===== config.mk =====
export PLATFORM = asap7
export DESIGN_NAME = piso_serializer_flat
export DESIGN_NICKNAME = d
export VERILOG_FILES = /design/src/rtl/piso_serializer_if.sv /design/src/rtl/piso_serializer.sv /design/src/flat_wrapper.sv
export SDC_FILE = /design/constraint.sdc
export NUM_CORES = 1
export LEC_CHECK = 0
export ABC_AREA = 1
export BUFFER_PORTS_ARGS = -buffer_cell BUFx4_ASAP7_75t_R
export CORE_AREA = 1 1 5.1 5.3
export CORNER = BC
export CTS_BUF_LIST = BUFx2_ASAP7_75t_R
export DETAILED_ROUTE_END_ITERATION = 8
export DIE_AREA = 0 0 6.1 6.3
export GPL_TIMING_DRIVEN = 0
export PLACE_DENSITY = 0.67
export SYNTH_ARGS = -nofsm -noshare
export SYNTH_HDL_FRONTEND = slang
export SYNTH_SLANG_ARGS = --single-unit

===== constraint.sdc =====
# times in ps, capacitances in fF
create_clock -name clk -period 190 [get_ports clk]
set_input_delay 19 -clock clk [delete_from_list [all_inputs] [get_ports clk]]
set_output_delay 19 -clock clk [all_outputs]
set_load 5 [all_outputs]

===== src/rtl/piso_serializer_if.sv =====
// Handshake and serial-output bundle for piso_serializer.
// The master side supplies parallel words; the slave side is the serializer.
interface piso_serializer_if #(
    parameter int WIDTH = 4
) ();
    logic [WIDTH-1:0] d;
    logic             load_valid;
    logic             load_ready;
    logic             sout;
    logic             sout_valid;
    logic             busy;
    logic             done;

    modport master (
        output d, load_valid,
        input  load_ready, sout, sout_valid, busy, done
    );

    modport slave (
        input  d, load_valid,
        output load_ready, sout, sout_valid, busy, done
    );
endinterface


===== src/rtl/piso_serializer.sv =====
// Parallel-in serial-out shifter with valid/ready load and a one-cycle done pulse.
// Define PISO_PARITY_EN to append an even-parity bit after the data bits.
module piso_serializer #(
    parameter int WIDTH     = 4,
    parameter int MSB_FIRST = 1
) (
    input  logic              clk,
    input  logic              rst,
    piso_serializer_if.slave  bus
);
    localparam int            CW       = $clog2(WIDTH + 1);
    localparam logic [CW-1:0] CNT_ZERO = {CW{1'b0}};
    localparam logic [CW-1:0] CNT_ONE  = CW'(1);
    localparam logic [CW-1:0] CNT_LAST = CW'(WIDTH);

`ifdef PISO_PARITY_EN
    typedef enum logic [1:0] {
        ST_IDLE   = 2'd0,
        ST_SHIFT  = 2'd1,
        ST_PARITY = 2'd2
    } state_t;
`else
    typedef enum logic [1:0] {
        ST_IDLE   = 2'd0,
        ST_SHIFT  = 2'd1
    } state_t;
`endif

    state_t           state_r, next_state_s;
    logic [WIDTH-1:0] word_r, word_next_s;
    logic [CW-1:0]    cnt_r, cnt_next_s;
    logic             sout_r, sout_next_s;
    logic             sout_valid_r, sout_valid_next_s;
    logic             done_r, done_next_s;

    // Frame-relative bit index mapped onto the word according to shift order.
    function automatic logic pick_bit(input logic [WIDTH-1:0] w, input int idx);
        int   sel;
        logic b;
        sel = (MSB_FIRST != 0) ? (WIDTH - 1 - idx) : idx;
        b   = 1'b0;
        for (int i = 0; i < WIDTH; i++) begin
            if (i == sel) begin
                b = w[i];
            end
        end
        return b;
    endfunction

`ifdef PISO_PARITY_EN
    function automatic logic even_parity(input logic [WIDTH-1:0] w);
        return ^w;
    endfunction
`endif

    // Next-state and next-output decode; registered outputs default to idle.
    always_comb begin
        next_state_s      = state_r;
        word_next_s       = word_r;
        cnt_next_s        = cnt_r;
        sout_next_s       = 1'b0;
        sout_valid_next_s = 1'b0;
        done_next_s       = 1'b0;
        case (state_r)
            ST_IDLE: begin
                if (bus.load_valid) begin
                    word_next_s       = bus.d;
                    sout_next_s       = pick_bit(bus.d, 0);
                    sout_valid_next_s = 1'b1;
                    cnt_next_s        = CNT_ONE;
                    next_state_s      = ST_SHIFT;
                end else begin
                    cnt_next_s        = CNT_ZERO;
                end
            end
            ST_SHIFT: begin
                if (cnt_r < CNT_LAST) begin
                    sout_next_s       = pick_bit(word_r, int'(cnt_r));
                    sout_valid_next_s = 1'b1;
                    cnt_next_s        = cnt_r + CNT_ONE;
                end else begin
`ifdef PISO_PARITY_EN
                    sout_next_s       = even_parity(word_r);
                    sout_valid_next_s = 1'b1;
                    next_state_s      = ST_PARITY;
`else
                    done_next_s       = 1'b1;
                    cnt_next_s        = CNT_ZERO;
                    next_state_s      = ST_IDLE;
`endif
                end
            end
`ifdef PISO_PARITY_EN
            ST_PARITY: begin
                done_next_s  = 1'b1;
                cnt_next_s   = CNT_ZERO;
                next_state_s = ST_IDLE;
            end
`endif
            default: begin
                cnt_next_s   = CNT_ZERO;
                next_state_s = ST_IDLE;
            end
        endcase
    end

    // State and output registers; reset aborts any frame in flight.
    always_ff @(posedge clk) begin
        if (rst) begin
            state_r      <= ST_IDLE;
            word_r       <= {WIDTH{1'b0}};
            cnt_r        <= CNT_ZERO;
            sout_r       <= 1'b0;
            sout_valid_r <= 1'b0;
            done_r       <= 1'b0;
        end else begin
            state_r      <= next_state_s;
            word_r       <= word_next_s;
            cnt_r        <= cnt_next_s;
            sout_r       <= sout_next_s;
            sout_valid_r <= sout_valid_next_s;
            done_r       <= done_next_s;
        end
    end

    assign bus.load_ready = (state_r == ST_IDLE);
    assign bus.busy       = (state_r != ST_IDLE);
    assign bus.sout       = sout_r;
    assign bus.sout_valid = sout_valid_r;
    assign bus.done       = done_r;
endmodule


===== src/flat_wrapper.sv =====
// flat-port wrapper written by rule: the top's interface ports become plain ports
module piso_serializer_flat 
#(
    parameter int WIDTH     = 4,
    parameter int MSB_FIRST = 1
)
  (clk, rst, bus_d, bus_load_valid, bus_load_ready, bus_sout, bus_sout_valid, bus_busy, bus_done);
  piso_serializer_if #(.WIDTH(WIDTH)) bus_i ();
  input  logic clk;
  input  logic rst;
  input wire logic [$bits(bus_i.d)-1:0] bus_d;
  input wire logic [$bits(bus_i.load_valid)-1:0] bus_load_valid;
  output wire logic [$bits(bus_i.load_ready)-1:0] bus_load_ready;
  output wire logic [$bits(bus_i.sout)-1:0] bus_sout;
  output wire logic [$bits(bus_i.sout_valid)-1:0] bus_sout_valid;
  output wire logic [$bits(bus_i.busy)-1:0] bus_busy;
  output wire logic [$bits(bus_i.done)-1:0] bus_done;
  assign bus_i.d = bus_d;
  assign bus_i.load_valid = bus_load_valid;
  assign bus_load_ready = bus_i.load_ready;
  assign bus_sout = bus_i.sout;
  assign bus_sout_valid = bus_i.sout_valid;
  assign bus_busy = bus_i.busy;
  assign bus_done = bus_i.done;
  piso_serializer #(.WIDTH(WIDTH), .MSB_FIRST(MSB_FIRST)) u_core (.clk(clk), .rst(rst), .bus(bus_i));
endmodule

===== asap7_excerpts/config.mk =====
# Some lines of asap7/config.mk
# A value set with ?= is a default, which the design's own settings replace.
export DONT_USE_CELLS          = *x1p*_ASAP7* *xp*_ASAP7*
export DONT_USE_CELLS          += SDF* ICG*
export IO_PLACER_H             ?= M4
export IO_PLACER_V             ?= M5
export MIN_ROUTING_LAYER       ?= M2
export MIN_CLK_ROUTING_LAYER   ?= M4
export MAX_ROUTING_LAYER       ?= M7

===== asap7_excerpts/tech.lef =====
# Some lines of asap7/lef/asap7_tech_1x_201209.lef
LAYER M2
  TYPE ROUTING ;
  DIRECTION HORIZONTAL ;
  WIDTH 0.018 ;
  PITCH 0.045 0.036 ;
END M2
LAYER M3
  TYPE ROUTING ;
  DIRECTION VERTICAL ;
  PITCH 0.036 ;
  WIDTH 0.018 ;
END M3
LAYER M4
  TYPE ROUTING ;
  DIRECTION HORIZONTAL ;
  PITCH 0.048 ;
  WIDTH 0.024 ;
END M4
LAYER M5
  TYPE ROUTING ;
  DIRECTION VERTICAL ;
  PITCH 0.048 ;
  WIDTH 0.024 ;
END M5
LAYER M6
  TYPE ROUTING ;
  DIRECTION HORIZONTAL ;
  PITCH 0.064 ;
  WIDTH 0.032 ;
END M6
LAYER M7
  TYPE ROUTING ;
  DIRECTION VERTICAL ;
  PITCH 0.064 ;
  WIDTH 0.032 ;
  TYPE ROUTING ;
  DIRECTION VERTICAL ;
END M7
# Some lines of asap7/lef/asap7sc7p5t_28_R_1x_220121a.lef
SITE asap7sc7p5t
  CLASS CORE ;
  SIZE 0.054 BY 0.270 ;
END asap7sc7p5t

===== asap7_excerpts/setRC.tcl =====
# Some lines of asap7/setRC.tcl
# kohm/um and fF/um, for estimates until the routed wires are extracted.
set_layer_rc -layer M2 -resistance 4.62311E-02 -capacitance 1.84542E-01
set_layer_rc -layer M3 -resistance 3.63251E-02 -capacitance 1.53955E-01
set_layer_rc -layer M4 -resistance 2.03083E-02 -capacitance 1.89434E-01
set_layer_rc -layer M5 -resistance 1.93005E-02 -capacitance 1.71593E-01
set_layer_rc -layer M6 -resistance 1.18619E-02 -capacitance 1.76146E-01
set_layer_rc -layer M7 -resistance 1.25311E-02 -capacitance 1.47030E-01
set_wire_rc -signal -resistance 3.23151E-02 -capacitance 1.73323E-01
set_wire_rc -clock -resistance 5.13971E-02 -capacitance 1.44549E-01

===== asap7_excerpts/cells.lib =====
/* Parts of the Liberty data used for synthesis and timing (excerpt, values as in the source). It
   holds, for a selection of cell families, the type with the most total area after synthesis of the
   first run. It also covers part of the worst setup path after synthesis of the first run. Some of
   that path's arcs have their delay table, in full. The other tables are samples, cut to their
   first index points. All files have the units and conditions of the first. Everything else is left
   out. */
/* asap7/lib/NLDM/asap7sc7p5t_INVBUF_RVT_FF_nldm_220122.lib.gz */
library (asap7sc7p5t_INVBUF_RVT_FF_nldm_211120) {
  delay_model : table_lookup;
  capacitive_load_unit (1,ff);
  leakage_power_unit : "1pW";
  time_unit : "1ps";
  voltage_unit : "1V";
  input_threshold_pct_fall : 50;
  input_threshold_pct_rise : 50;
  nom_temperature : 0;
  nom_voltage : 0.77;
  output_threshold_pct_fall : 50;
  output_threshold_pct_rise : 50;
  slew_lower_threshold_pct_fall : 10;
  slew_lower_threshold_pct_rise : 10;
  slew_upper_threshold_pct_fall : 90;
  slew_upper_threshold_pct_rise : 90;
  operating_conditions (PVT_0P77V_0C) {
    process : 1;
    temperature : 0;
    voltage : 0.77;
  }
  lu_table_template (delay_template_7x7_x1) {
    variable_1 : input_net_transition;
    variable_2 : total_output_net_capacitance;
  }
  cell (INVx1_ASAP7_75t_R) {
    area : 0.04374;
    leakage_power () {
      value : 32.6162;
    }
    pin (Y) {
      direction : output;
      function : "!A";
      max_capacitance : 46.08;
    }
    pin (A) {
      direction : input;
      capacitance : 0.683716;
    }
  }
  cell (INVx2_ASAP7_75t_R) {
    area : 0.05832;
    pin (Y) {
      direction : output;
      function : "!A";
      max_capacitance : 92.16;
      timing () {
        related_pin : "A";
        timing_sense : negative_unate;
        timing_type : combinational;
        cell_rise (delay_template_7x7_x1) {
          index_1 ("5, 10, 20, 40, 80, 160, 320");
          index_2 ("1.44, 2.88, 5.76, 11.52, 23.04, 46.08, 92.16");
          values ( \
            "4.89116, 6.83512, 10.7036, 18.2808, 33.4802, 63.7118, 124.294", \
            "6.27745, 8.52927, 12.3304, 19.9639, 35.1223, 65.3697, 125.889", \
            "8.25895, 11.2629, 15.8389, 23.4689, 38.5453, 68.7406, 129.233", \
            "10.978, 14.9511, 21.1601, 30.3434, 45.7047, 75.9444, 136.188", \
            "14.7425, 20.1642, 28.4331, 40.8575, 59.4439, 89.9515, 150.031", \
            "20.3441, 27.3995, 38.5863, 55.3843, 80.322, 117.479, 178.268", \
            "28.7247, 38.2065, 52.6754, 75.2637, 109.333, 159.068, 234.122" \
          );
        }
      }
    }
    pin (A) {
      direction : input;
      capacitance : 1.32045;
    }
  }
}
/* asap7/lib/NLDM/asap7sc7p5t_SIMPLE_RVT_FF_nldm_211120.lib.gz */
library (asap7sc7p5t_SIMPLE_RVT_FF_nldm_250407) {
  lu_table_template (delay_template_7x7) {
    variable_1 : input_net_transition;
    variable_2 : total_output_net_capacitance;
  }
  power_lut_template (power_template_7x7) {
    variable_1 : input_transition_time;
    variable_2 : total_output_net_capacitance;
  }
  cell (AND2x2_ASAP7_75t_R) {
    area : 0.08748;
    pin (Y) {
      direction : output;
      function : "(A * B)";
      max_capacitance : 92.16;
      timing () {
        related_pin : "A";
        timing_sense : positive_unate;
        timing_type : combinational;
        cell_fall (delay_template_7x7) {
          index_1 ("5, 10, 20, 40, 80, 160, 320");
          index_2 ("1.44, 2.88, 5.76, 11.52, 23.04, 46.08, 92.16");
          values ( \
            "14.7889, 17.0451, 20.8803, 27.86, 41.3652, 68.1907, 121.715", \
            "16.4898, 18.7461, 22.5859, 29.5735, 43.0813, 69.8785, 123.438", \
            "19.8157, 22.0731, 25.917, 32.9184, 46.4411, 73.2667, 126.787", \
            "25.0816, 27.4386, 31.3662, 38.4146, 51.9648, 78.7589, 132.277", \
            "32.54, 35.0937, 39.1746, 46.3279, 59.9448, 86.7175, 140.217", \
            "43.3031, 46.1448, 50.5439, 57.8752, 71.442, 98.2539, 151.8", \
            "59.4116, 62.6412, 67.507, 75.2738, 89.032, 115.719, 169.205" \
          );
        }
      }
    }
    pin (A) {
      direction : input;
      capacitance : 0.565527;
    }
    pin (B) {
      direction : input;
      capacitance : 0.577011;
    }
  }
  cell (NAND2x1_ASAP7_75t_R) {
    area : 0.08748;
    cell_leakage_power : 73.0228;
    leakage_power () {
      value : 73.0228;
    }
    pin (Y) {
      direction : output;
      function : "(!A) + (!B)";
      max_capacitance : 46.08;
      internal_power () {
        related_pin : "B";
        rise_power (power_template_7x7) {
          index_1 ("5, 10, 20");
          index_2 ("0.72, 1.44, 2.88");
          values ( \
            "0.258992, 0.283162, 0.305277", \
            "0.236216, 0.257186, 0.281577", \
            "0.228164, 0.240709, 0.257539" \
          );
        }
      }
    }
    pin (A) {
      direction : input;
      capacitance : 1.07898;
    }
    pin (B) {
      direction : input;
      capacitance : 1.08055;
    }
  }
  cell (NOR2x1_ASAP7_75t_R) {
    area : 0.08748;
    cell_leakage_power : 45.8729;
    leakage_power () {
      value : 45.8729;
    }
    pin (Y) {
      direction : output;
      function : "(!A * !B)";
      max_capacitance : 46.08;
    }
    pin (A) {
      direction : input;
      capacitance : 1.08944;
    }
    pin (B) {
      direction : input;
      capacitance : 1.10419;
    }
  }
}
/* asap7/lib/NLDM/asap7sc7p5t_SEQ_RVT_FF_nldm_220123.lib */
library (asap7sc7p5t_SEQ_RVT_FF_nldm_220123) {
  lu_table_template (delay_template_7x7) {
    variable_1 : input_net_transition;
    variable_2 : total_output_net_capacitance;
  }
  power_lut_template (passive_power_template_7x1) {
    variable_1 : input_transition_time;
  }
  cell (DFFHQNx1_ASAP7_75t_R) {
    area : 0.2916;
    leakage_power () {
      value : 150.698;
    }
    pin (QN) {
      direction : output;
      function : "IQN";
      max_capacitance : 46.08;
      timing () {
        related_pin : "CLK";
        timing_sense : non_unate;
        timing_type : rising_edge;
        cell_fall (delay_template_7x7) {
          index_1 ("5, 10, 20, 40, 80, 160, 320");
          index_2 ("0.72, 1.44, 2.88, 5.76, 11.52, 23.04, 46.08");
          values ( \
            "32.221, 35.789, 41.5655, 50.4255, 65.2031, 92.4605, 145.878", \
            "33.746, 37.3171, 43.095, 51.954, 66.7169, 93.9906, 147.409", \
            "36.461, 40.0331, 45.8049, 54.6668, 69.46, 96.7046, 150.123", \
            "40.3932, 43.9543, 49.7248, 58.5865, 73.3693, 100.627, 154.045", \
            "45.564, 49.1282, 54.8955, 63.7651, 78.5317, 105.809, 159.231", \
            "52.3004, 55.8437, 61.6145, 70.4879, 85.2735, 112.537, 165.966", \
            "60.604, 64.1543, 69.9242, 78.7897, 93.5819, 120.861, 174.31" \
          );
        }
      }
    }
    pin (CLK) {
      direction : input;
      capacitance : 0.52201;
      internal_power () {
        when : "(!D * !QN)";
        fall_power (passive_power_template_7x1) {
          index_1 ("5, 10");
          values ( \
            "0.729938, 0.724046" \
          );
        }
      }
    }
    pin (D) {
      direction : input;
      capacitance : 0.62135;
    }
    ff (IQN,IQNN) {
      clocked_on : "CLK";
      next_state : "!D";
    }
  }
}

; The excerpt's cells in the synthesized netlist of the first run
[synth_cell_usage]
columns = cell_type, count, total_area_um2
row1 = DFFHQNx1, 11, 3.208
row2 = NAND2x1, 5, 0.437
row3 = INVx1, 9, 0.394
row4 = NOR2x1, 4, 0.350
row5 = AND2x2, 1, 0.087
row6 = INVx2, 1, 0.058
row7 = types not in the excerpt (11), 19, 2.318
row8 = all cells, 50, 6.853

; Worst setup path after synthesis of the first run, arc by arc
; OpenSTA, ideal clock, no wires.
[synth_path_start]
path_type = reg-to-reg
launch_clock_arrival_ps = 0.0
[synth_arcs]
columns = cell_type, pins, edge_in_out, in_slew_ps, output_load_fF, cell_delay_ps
row1 = DFFHQNx1, CLK to QN, rise to fall, 0.0, 7.98, 54.6
row2 = AND2x2, A to Y, fall to fall, 48.4, 4.35, 31.1
row3 = INVx2, A to Y, fall to rise, 15.3, 3.95, 11.5
row4 = NAND2x1, B to Y, rise to fall, 15.1, 0.43, 6.0
row5 = OA211x2, B to Y, fall to fall, 7.3, 0.62, 24.6
[synth_capture]
arrival_ps = 127.9
required_time_ps = 179.9
slack_ps = 52.0

==> key figures, run 1 <==
Power
  • IR drop worst, VDD: 0.00469 V
  • Cell area power density: between 20000 and 25000 nW/um2
  • Leak Pwr: 0.00539 uW

Synth
  • Largest family of logic cells by synthesized area: simple AND/OR/NAND/NOR gates
  • Synth area leaders: DFFHQNx1 (47%), NAND2x1 (6.4%), INVx1 (5.7%)
  • Post-synth top area share: between 40% and 50%
  • Cells after Synth: 50
  • Synthesized area: just under 7 um2
  • Cell variety after synth: 17
  • Syn Nets: 57
  • Synthesized-area fraction occupied by xor and xnor cells: 0%
  • Adder-cell share of the synthesized area: 0%
  • Yosys reg bits: 11
  • Simple-Gate Fraction of Synth Area: 22.6%
  • Compound-Gate Fraction of Synth Area: 21.9%
  • Synth warn: 1
  • Avg Cell Area, Syn: about 0.14 um2
  • Largest area contributor in the netlist: DFFHQNx1
  • Seq/Total Area, Yosys: a little under half

Critical path
  • Worst-path fanout max: 5
  • Setup crit end kind: output port
  • Worst setup path class: reg -> out
  • Worst path bufs/invs: 2
  • CP required: between 150 and 200 ps
  • Worst path arrival time: 109 ps
  • Slowest CP cell: DFFHQNx1
  • Crit path cell chain: INVx1 > BUFx4
  • Critical path startpoint category: flip-flop
  • CP delay by family, top: flip-flops
  • Crit-path max cell delay: 47 ps

Floorplanning
  • Die H: around 6.3 um
  • Die area: roughly 38 um2
  • Core area: roughly 16 um2
  • Initial core utilization: around two fifths
  • Die width: between 6 and 7 um
  • IO Pins: 12
  • # rows: 15

CTS
  • Max Buffers Root-to-Sink: 2
  • TritonCTS Buffers: 3
  • CTS resizes: 0
  • # clock sinks: 11
  • CTS tree: done
  • Reg clk slew, reported paths: between 15 and 20 ps
  • Number of H-tree levels: 1
  • CTS Hold Bufs: 0
  • Root Buffer: BUFx2
  • Postcts setup bufs: 0
  • Latest clock arrival within the worst-skew pair: 30 ps

Timing
  • Fmax: between 7 and 8 GHz
  • Setup TNS Final: 0 ps
  • Worst Tran Pin Value: 38.1 ps
  • Final Setup Violations: 0
  • Rel. slew slack: 88.1%
  • Slew Limit Fails: 0
  • Worst hold slack: 8.49 ps
  • Fin crit share: 67.3%
  • RSZ-0062 raised after global routing: no
  • Skew final: 1.59 ps
  • Final hold vios: 0
  • Post-layout minimum cycle time: 128 ps

Layout
  • Storage element area: 3.21 um2
  • Commonest non-fill, non-tap cells in the layout: BUFx4 (11), DFFHQNx1 (11), INVx1 (9), NAND2x1 (5)
  • # fillers: 93
  • Layout Nets: 73
  • Share of layout cells above drive strength 1: 38.5%
  • N_diodes: 0
  • Area of the multi-input gates: a little over 3 um2
  • Layout area overhead: 33.4%

Global route
  • Vias in the first global route: 507
  • Total Routing Usage GR: around 4%
  • GR Layer Usage M3: approximately 7.6%
  • Pin count of the biggest net entering global routing: 9
  • M2 usage: 6.73%
  • M4 Use GR: between 2 and 3%
  • GR peak layer: M3
  • Grt ovf: 0
  • First-pass GRT wire length: 184 um

Routing
  • Vias: 454
  • Initial DRT Pass Iterations: 2
  • Iter 0 DRT Violations: 4
  • WL final: 105 um
  • Post-detailed-route wirelength per cell: about 1.1 um
  • Residual antenna-violating net count after detailed routing: 0
  • DRC: 0
  • Avg Vias per Cell: ~4.8

Flow run
  • Max Cap Viol: 0

Run status
  • Status: finished clean

Placement
  • Placer Congestion: about 0.48
  • # port buffers: 11
  • Post-DP HPWL: approximately 85 um

Hold path
  • Tightest Hold Check Type: in -> reg
[layout make-up]
cell class              instances  area share (%)
clock buffers                   4            3.19
multi-input cells              28            33.3
well taps                      30            9.57
flip-flops and latches         11            35.1
inverters                      10            4.94
plain buffers                   1            1.59
repair buffers                 11            12.3
[routing by layer]
layer,wire (um),part of all wire [%],vias up
M1,-,-,192
M2,38,36,232
M3,49,47,20
M4,10,9.5,10
M5,6,5.7,0
M6,0,0,0
M7,0,0,-
[worst paths after layout]
kind	from	endpoint	slack [ps]	cells after the start
worst min-delay path	bus_d[0]	u_core.word_r[0]$_SDFFE_PP0P_	8	2
worst max-delay path	u_core.state_r[0]$_SDFFE_PP0P_	bus_busy	62	2
worst max register to register	u_core.cnt_r[0]$_SDFF_PP0_	u_core.bus.sout$_SDFF_PP0_	67	5
worst min register to register	u_core.cnt_r[0]$_SDFF_PP0_	u_core.cnt_r[0]$_SDFF_PP0_	48	1
[synth_stat cells]
cell and count:
AND4x2 1, AND2x2 1, AND2x4 1, DFFHQNx1 11
NAND2x1 5, AO32x1 1, BUFx6f 1, OAI21x1 3
AO22x1 2, OA21x2 3, NOR2x1 4, AOI21x1 2
INVx1 9, OA211x2 2, NAND3x1 2, INVx2 1
AND3x1 1
[flip-flops by register name, indices dropped and copies added (netlist names)]
signal                 count
u_core.bus.done            1
u_core.state_r             1
u_core.bus.sout            1
u_core.bus.sout_valid      1
u_core.word_r              4
u_core.cnt_r               3
[metrics by stage]
stage	cell area, um2	instances	util [%]	worst slack, ps	total power (uW)
after detailed placement	8.85	91	54.0	64.1	148
after global placement	8.85	91	54.0	64.6	148
final	9.14	95	55.7	62.1	202
after CTS	9.14	95	55.7	61.7	203
after floorplan	6.85	50	-	52.0	135
after global routing	9.14	95	55.7	57.9	208
[kinds of logic (layout without fill, tap and decap cells)]
family                 Yosys count  after routing
AOI/OAI and AO/OA               13             13
DFF                             11             11
buffers and inverters           11             26
and+or+nand+nor                 15             15
[where the power goes]
group          switching [uW]  leakage [uW]  internal [uW]  total [uW]
clock network            29.6      0.000174           27.9        57.5
registers                5.04       0.00178           96.2         101
logic                    22.9       0.00344           20.9        43.7
total                    57.5       0.00539            145         202
[worst reg2reg max path, stage by stage (launching register included)]
cell and delay, ps:
DFFHQNx1 43, INVx1 20, NAND3x1 18, OAI21x1 13, AOI21x1 9, OAI21x1 10
(Power assumes the default switching activity.)
==> run 2, diff against run 1 <==
==> constraint.sdc (replaced) <==
# times in ps, capacitances in fF
create_clock -name clk -period 125 [get_ports clk]
set_input_delay 12.5 -clock clk [delete_from_list [all_inputs] [get_ports clk]]
set_output_delay 12.5 -clock clk [all_outputs]
set_load 5 [all_outputs]
==> run 2 against run 1 <==
  * Die area unchanged
  * Final cell count up 3.2%
  * Flip-flop and latch count unchanged
  * Core utilization up 2.4 points
==> key figures, run 2 (synthesis results as in run 1) <==
Routing
  • Vias: between 400 and 500
  • Post-detailed-route wirelength per cell: between 1 and 1.5 um
  • DRC: 0
  • Avg Vias per Cell: 4.70
  • WL final: 106 um
  • Initial DRT Pass Iterations: 2
  • Iter 0 DRT Violations: 4
  • Residual antenna-violating net count after detailed routing: 0

Power
  • Pwr Total: about 310 uW
  • Leak Pwr: 0.00607 uW
  • IR drop worst, VDD: 0.00698 V
  • Cell area power density: 32600 nW/um2

Placement
  • Placer Congestion: 0.475
  • Cell count after placement: 91
  • # port buffers: 11
  • Post-DP HPWL: just over 80 um

Critical path
  • Crit-path max cell delay: 50 ps
  • Reg2Reg Setup Slack: 5 ps
  • FF-to-FF path depth: 6
  • CP delay by family, top: flip-flops
  • Reg2reg end: u_core.bus.sout$_SDFF_PP0_
  • Worst path bufs/invs: 1
  • CP required: 113 ps
  • Worst path arrival time: 108 ps
  • Worst setup path endpoint: bus_load_ready
  • Crit path cell chain: BUFx4
  • Critical path depth: 1
  • Setup crit end kind: output port
  • Worst setup path class: reg -> out
  • Critical path startpoint category: flip-flop
  • Slowest CP cell: DFFHQNx2
  • Worst Setup SP: u_core.state_r[0]$_SDFFE_PP0P_
  • RR Startpoint: u_core.cnt_r[2]$_SDFF_PP0_
  • Worst-path fanout max: 5

Timing
  • Slew Limit Fails: 0
  • Fmax: 8.29 GHz
  • Rel. slew slack: 88.1%
  • Final Setup Violations: 0
  • Worst Tran Pin Value: 38.0 ps
  • Skew final: 1.46 ps
  • Final hold vios: 0
  • Post-layout minimum cycle time: 121 ps
  • RSZ-0062 raised after global routing: yes
  • Fin crit share: a little over nine tenths
  • Setup TNS Final: 0 ps

Global route
  • Pin count of the biggest net entering global routing: 9
  • Total Routing Usage GR: 4.05%
  • Grt ovf: 0
  • First-pass GRT wire length: 188 um
  • Vias in the first global route: between 400 and 500

CTS
  • Reg clk slew, reported paths: 15 ps
  • TritonCTS Buffers: 3
  • Root Buffer: BUFx2
  • # clock sinks: 11
  • Max Buffers Root-to-Sink: 2
  • Number of H-tree levels: 1
  • CTS Hold Bufs: 0
  • CTS tree: done
  • Latest clock arrival within the worst-skew pair: about 30 ps

Floorplanning
  • Die H: 6.30 um
  • Die width: 6.10 um
  • Core area: 16.4 um2
  • # rows: 15
  • Die area: ~38 um2
  • IO Pins: 12
  • Initial core utilization: a little over two fifths

Layout
  • N_diodes: 0
  • Layout Nets: 76
  • Share of layout cells above drive strength 1: 44.1%
  • Largest register by flop count: u_core.word_r
  • Commonest non-fill, non-tap cells in the layout: BUFx4 (10), DFFHQNx1 (10), INVx1 (8), NAND2x1 (5)
  • Post-Layout Cell Count: 98
  • Top flop regs: u_core.word_r x4, u_core.cnt_r x3
  • Layout area overhead: 39.1%
  • Max FFs per register: 4

Flow run
  • Max Cap Viol: 0

Run status
  • Status: finished clean

Hold path
  • Tightest Hold Check Type: in -> reg
## run 2: through the flow
step	area, um2	utilization (%)	hold WS [ps]	setup slack [ps]
2_1_floorplan	6.95	-	18.1	-0.129
3_3_place_gp	8.95	54.6	35.1	3.79
3_5_place_dp	8.95	54.6	35.2	3.15
4_1_cts	9.24	56.4	1.73	1.18
5_1_grt	9.54	58.1	1.02	-1.27
6_report	9.54	58.1	2.26	4.37
## run 2: area by class of cell
type	count	area (um2)
Clock buffer	4	0.292
Fill cell	92	6.87
Inverter	10	0.496
Buffer	1	0.146
Tap cell	30	0.875
Sequential cell	11	3.22
Multi-Input combinational cell	28	3.11
Timing Repair Buffer	14	1.40
## run 2: worst register-to-register path, delay by kind of cell (launching register included)
kind                   cells  stage delay, ps
AO/OA/AOI/OAI              3              30
buffers and inverters      1              16
flip-flops                 1              40
AND/OR/NAND/NOR            2              25
## run 2: report_power, final
group / total, uW / leakage [uW] / switching [uW] / internal (uW)
clock: 87.5 / 0.000174 / 45.1 / 42.4
sequential: 155 / 0.00182 / 8.24 / 147
combinational: 68.8 / 0.00408 / 35.6 / 33.2
total: 311 / 0.00607 / 89.0 / 222
## run 2: worst min-delay path by stage
stage | end | depth (start not counted) | startpoint
6_report | u_core.word_r[0]$_SDFFE_PP0P_ | 2 | bus_d[0]
5_1_grt | u_core.word_r[0]$_SDFFE_PP0P_ | 2 | bus_d[0]
4_1_cts | u_core.word_r[0]$_SDFFE_PP0P_ | 2 | bus_d[0]
3_5_place_dp | u_core.word_r[0]$_SDFFE_PP0P_ | 2 | bus_d[0]
3_3_place_gp | u_core.word_r[0]$_SDFFE_PP0P_ | 2 | bus_d[0]
2_1_floorplan | u_core.word_r[0]$_SDFFE_PP0P_ | 1 | bus_d[0]
## run 2: routing by layer
layer | wire [um] | vias up | GRT usage, %
M1 | - | 198 | -
M2 | 36 | 235 | 7.13
M3 | 52 | 17 | 7.49
M4 | 10 | 11 | 2.41
M5 | 6 | 0 | 3.05
M6 | 0 | 0 | 0
M7 | 0 | - | 0
## run 2: timing repair
item	4_1_cts	5_1_grt
setup buffers	0	3
resized for setup	0	2
setup endpoints to repair	0	2
==> run 3, diff against run 2 <==
--- a/config.mk
+++ b/config.mk
@@ -13,7 +13,9 @@
 export DETAILED_ROUTE_END_ITERATION = 8
 export DIE_AREA = 0 0 6.1 6.3
 export GPL_TIMING_DRIVEN = 0
-export PLACE_DENSITY = 0.67
+export PLACE_DENSITY = 0.7
+export SETUP_SLACK_MARGIN = 40.0
+export SKIP_LAST_GASP = 1
 export SYNTH_ARGS = -nofsm -noshare
 export SYNTH_HDL_FRONTEND = slang
 export SYNTH_SLANG_ARGS = --single-unit
==> constraint.sdc (replaced) <==
# times in ps, capacitances in fF
create_clock -name clk -period 100 [get_ports clk]
set_input_delay 10 -clock clk [delete_from_list [all_inputs] [get_ports clk]]
set_output_delay 10 -clock clk [all_outputs]
set_load 5 [all_outputs]
==> run 3 against run 2 <==
  * The flow now finishes with violations (setup timing)
  * Power up 29%
  * Sequential share of layout area shrank 1.6 points
  * Worst hold slack better by 2.6 ps
  * First-iteration DRC count down 75%
  * Via count grew 0.43%
  * Largest power group unchanged
  * Clock-buffer cell count is the same
  * Final area is 4.9% higher
  * Clock power increased by 25%
  * Largest cell class unchanged
==> key figures, run 3 (synthesis results as in run 1) <==
Critical path
  • CP required: 123 ps
  • Crit path cell chain: AND2x4 > INVx4 > NAND2x1 > OA211x2
  • Worst-path fanout max: 6
  • Reg2Reg Setup Slack: -17 ps
  • Worst setup path class: reg -> reg
  • Critical path startpoint category: flip-flop
  • CP delay by family, top: flip-flops
  • Crit-path max cell delay: between 50 and 60 ps
  • Worst path arrival time: 140 ps
  • FF-to-FF path depth: 4
  • Critical path depth: 4
  • Worst path bufs/invs: 1
  • Setup crit end kind: flip-flop
  • Slowest CP cell: DFFHQNx2

CTS
  • Reg clk slew, reported paths: between 15 and 20 ps
  • Root Buffer: BUFx2
  • TritonCTS Buffers: 3
  • Max Buffers Root-to-Sink: 2
  • CTS tree: done
  • Latest clock arrival within the worst-skew pair: slightly below 30 ps
  • Number of H-tree levels: 1
  • # clock sinks: 11

Layout
  • Top flop regs: u_core.word_r x4, u_core.cnt_r x3
  • N_diodes: 0
  • # fillers: 76
  • Commonest non-fill, non-tap cells in the layout: DFFHQNx1 (10), INVx1 (6), BUFx6f (6), BUFx4 (6), BUFx2 (5)
  • Post-Layout Cell Count: approximately 100
  • Max FFs per register: 4
  • Layout area overhead: 45.9%
  • Most common cell after layout, fill and taps aside: DFFHQNx1
  • Largest register by flop count: u_core.word_r
  • Post-route cell area: 10.0 um2
  • Layout Nets: 77
  • Share of layout cells above drive strength 1: between 50% and 60%

Power
  • IR drop worst, VDD: 0.00867 V
  • Cell area power density: between 40000 and 50000 nW/um2
  • Leak Pwr: between 0.006 and 0.007 uW

Flow run
  • Max Cap Viol: 0

Timing
  • Rel. slew slack: 88.0%
  • RSZ-0062 raised after global routing: yes
  • Post-layout minimum cycle time: 117 ps
  • Fin crit share: 117%
  • Final hold vios: 0
  • Final WS setup: -16.9 ps
  • Final Setup Violations: 13
  • Skew final: 1.45 ps
  • Slew Limit Fails: 0
  • Worst Tran Pin Value: 38.4 ps
  • Fmax: between 8 and 9 GHz

Run status
  • Failing checks: setup timing
  • Status: finished, violations left

Placement
  • Cell count after placement: between 90 and 100
  • Placer Congestion: ~0.47
  • Post-DP HPWL: roughly 77 um
  • Dpl cell area: 9.01 um2
  • # port buffers: 11

Hold path
  • Tightest Hold Check Type: in -> reg
  • Hold path cells: 2

Routing
  • Initial DRT Pass Iterations: 2
  • Vias: between 400 and 500
  • Iter 0 DRT Violations: 1
  • DRC: 0
  • Residual antenna-violating net count after detailed routing: 0
  • WL final: 104 um
  • Avg Vias per Cell: 4.68
  • Post-detailed-route wirelength per cell: about 1.1 um

Floorplanning
  • IO Pins: 12
  • Die area: 38.4 um2
  • Core area: 16.4 um2
  • # rows: 15
  • Die H: 6.30 um
  • Initial core utilization: around two fifths
  • Die width: 6.10 um

Global route
  • Total Routing Usage GR: 4.01%
  • Pin count of the biggest net entering global routing: 9
  • First-pass GRT wire length: roughly 190 um
  • Vias in the first global route: 479
  • Grt ovf: 0
## run 3: cell count changes in the layout (fill, tap and decap cells not counted), sizes merged
cell and delta:
BUF +1
## run 3: layout make-up
class	count	area, um2	area share [%]
Sequential cell	11	3.22	32.2
Multi-Input combinational cell	28	3.22	32.2
Buffer	1	0.146	1.46
Inverter	10	0.539	5.39
Tap cell	30	0.875	8.75
Clock buffer	4	0.292	2.92
Timing Repair Buffer	15	1.71	17.1
## run 3: per-layer routing
metal  vias to the layer above  track usage [%]  routed length [um]
M1                         200                -                   -
M2                         236             7.76                  38
M5                           0             2.94                   6
M3                          18             7.32                  51
M4                           9             1.83                   7
M6                           0                0                   0
M7                           -                0                   0
## run 3: final timing paths
kind / start / to
max reg2reg: u_core.state_r[0]$_SDFFE_PP0P_ / u_core.word_r[1]$_SDFFE_PP0P_
min: bus_d[2] / u_core.word_r[2]$_SDFFE_PP0P_
min reg2reg: u_core.word_r[2]$_SDFFE_PP0P_ / u_core.bus.sout$_SDFF_PP0_
max: u_core.state_r[0]$_SDFFE_PP0P_ / u_core.word_r[1]$_SDFFE_PP0P_
## run 3: stage by stage
stage	total power [uW]	TNS (ps)	setup WS (ps)	utilization [%]	hold slack, ps
6_report	403	-156	-16.9	61.0	4.84
5_1_grt	416	-207	-21.0	61.0	3.46
4_1_cts	403	-145	-16.9	60.7	4.80
3_5_place_dp	285	-109	-21.2	54.9	32.7
3_3_place_gp	285	-101	-21.1	54.9	32.5
2_1_floorplan	261	-170	-25.1	-	15.6
## run 3: where the power goes
part           internal [uW]  switching, uW  leakage, uW
Sequential               183           10.8      0.00182
Combinational           50.2           49.6      0.00462
Clock                   53.0           55.8     0.000174
## run 3: timing repair
item,4_1_cts,5_1_grt
setup endpoints to repair,16,16
pin swaps,5,1
setup buffers,3,0
resized for setup,13,2
hold buffers,1,0
hold endpoints to repair,1,0
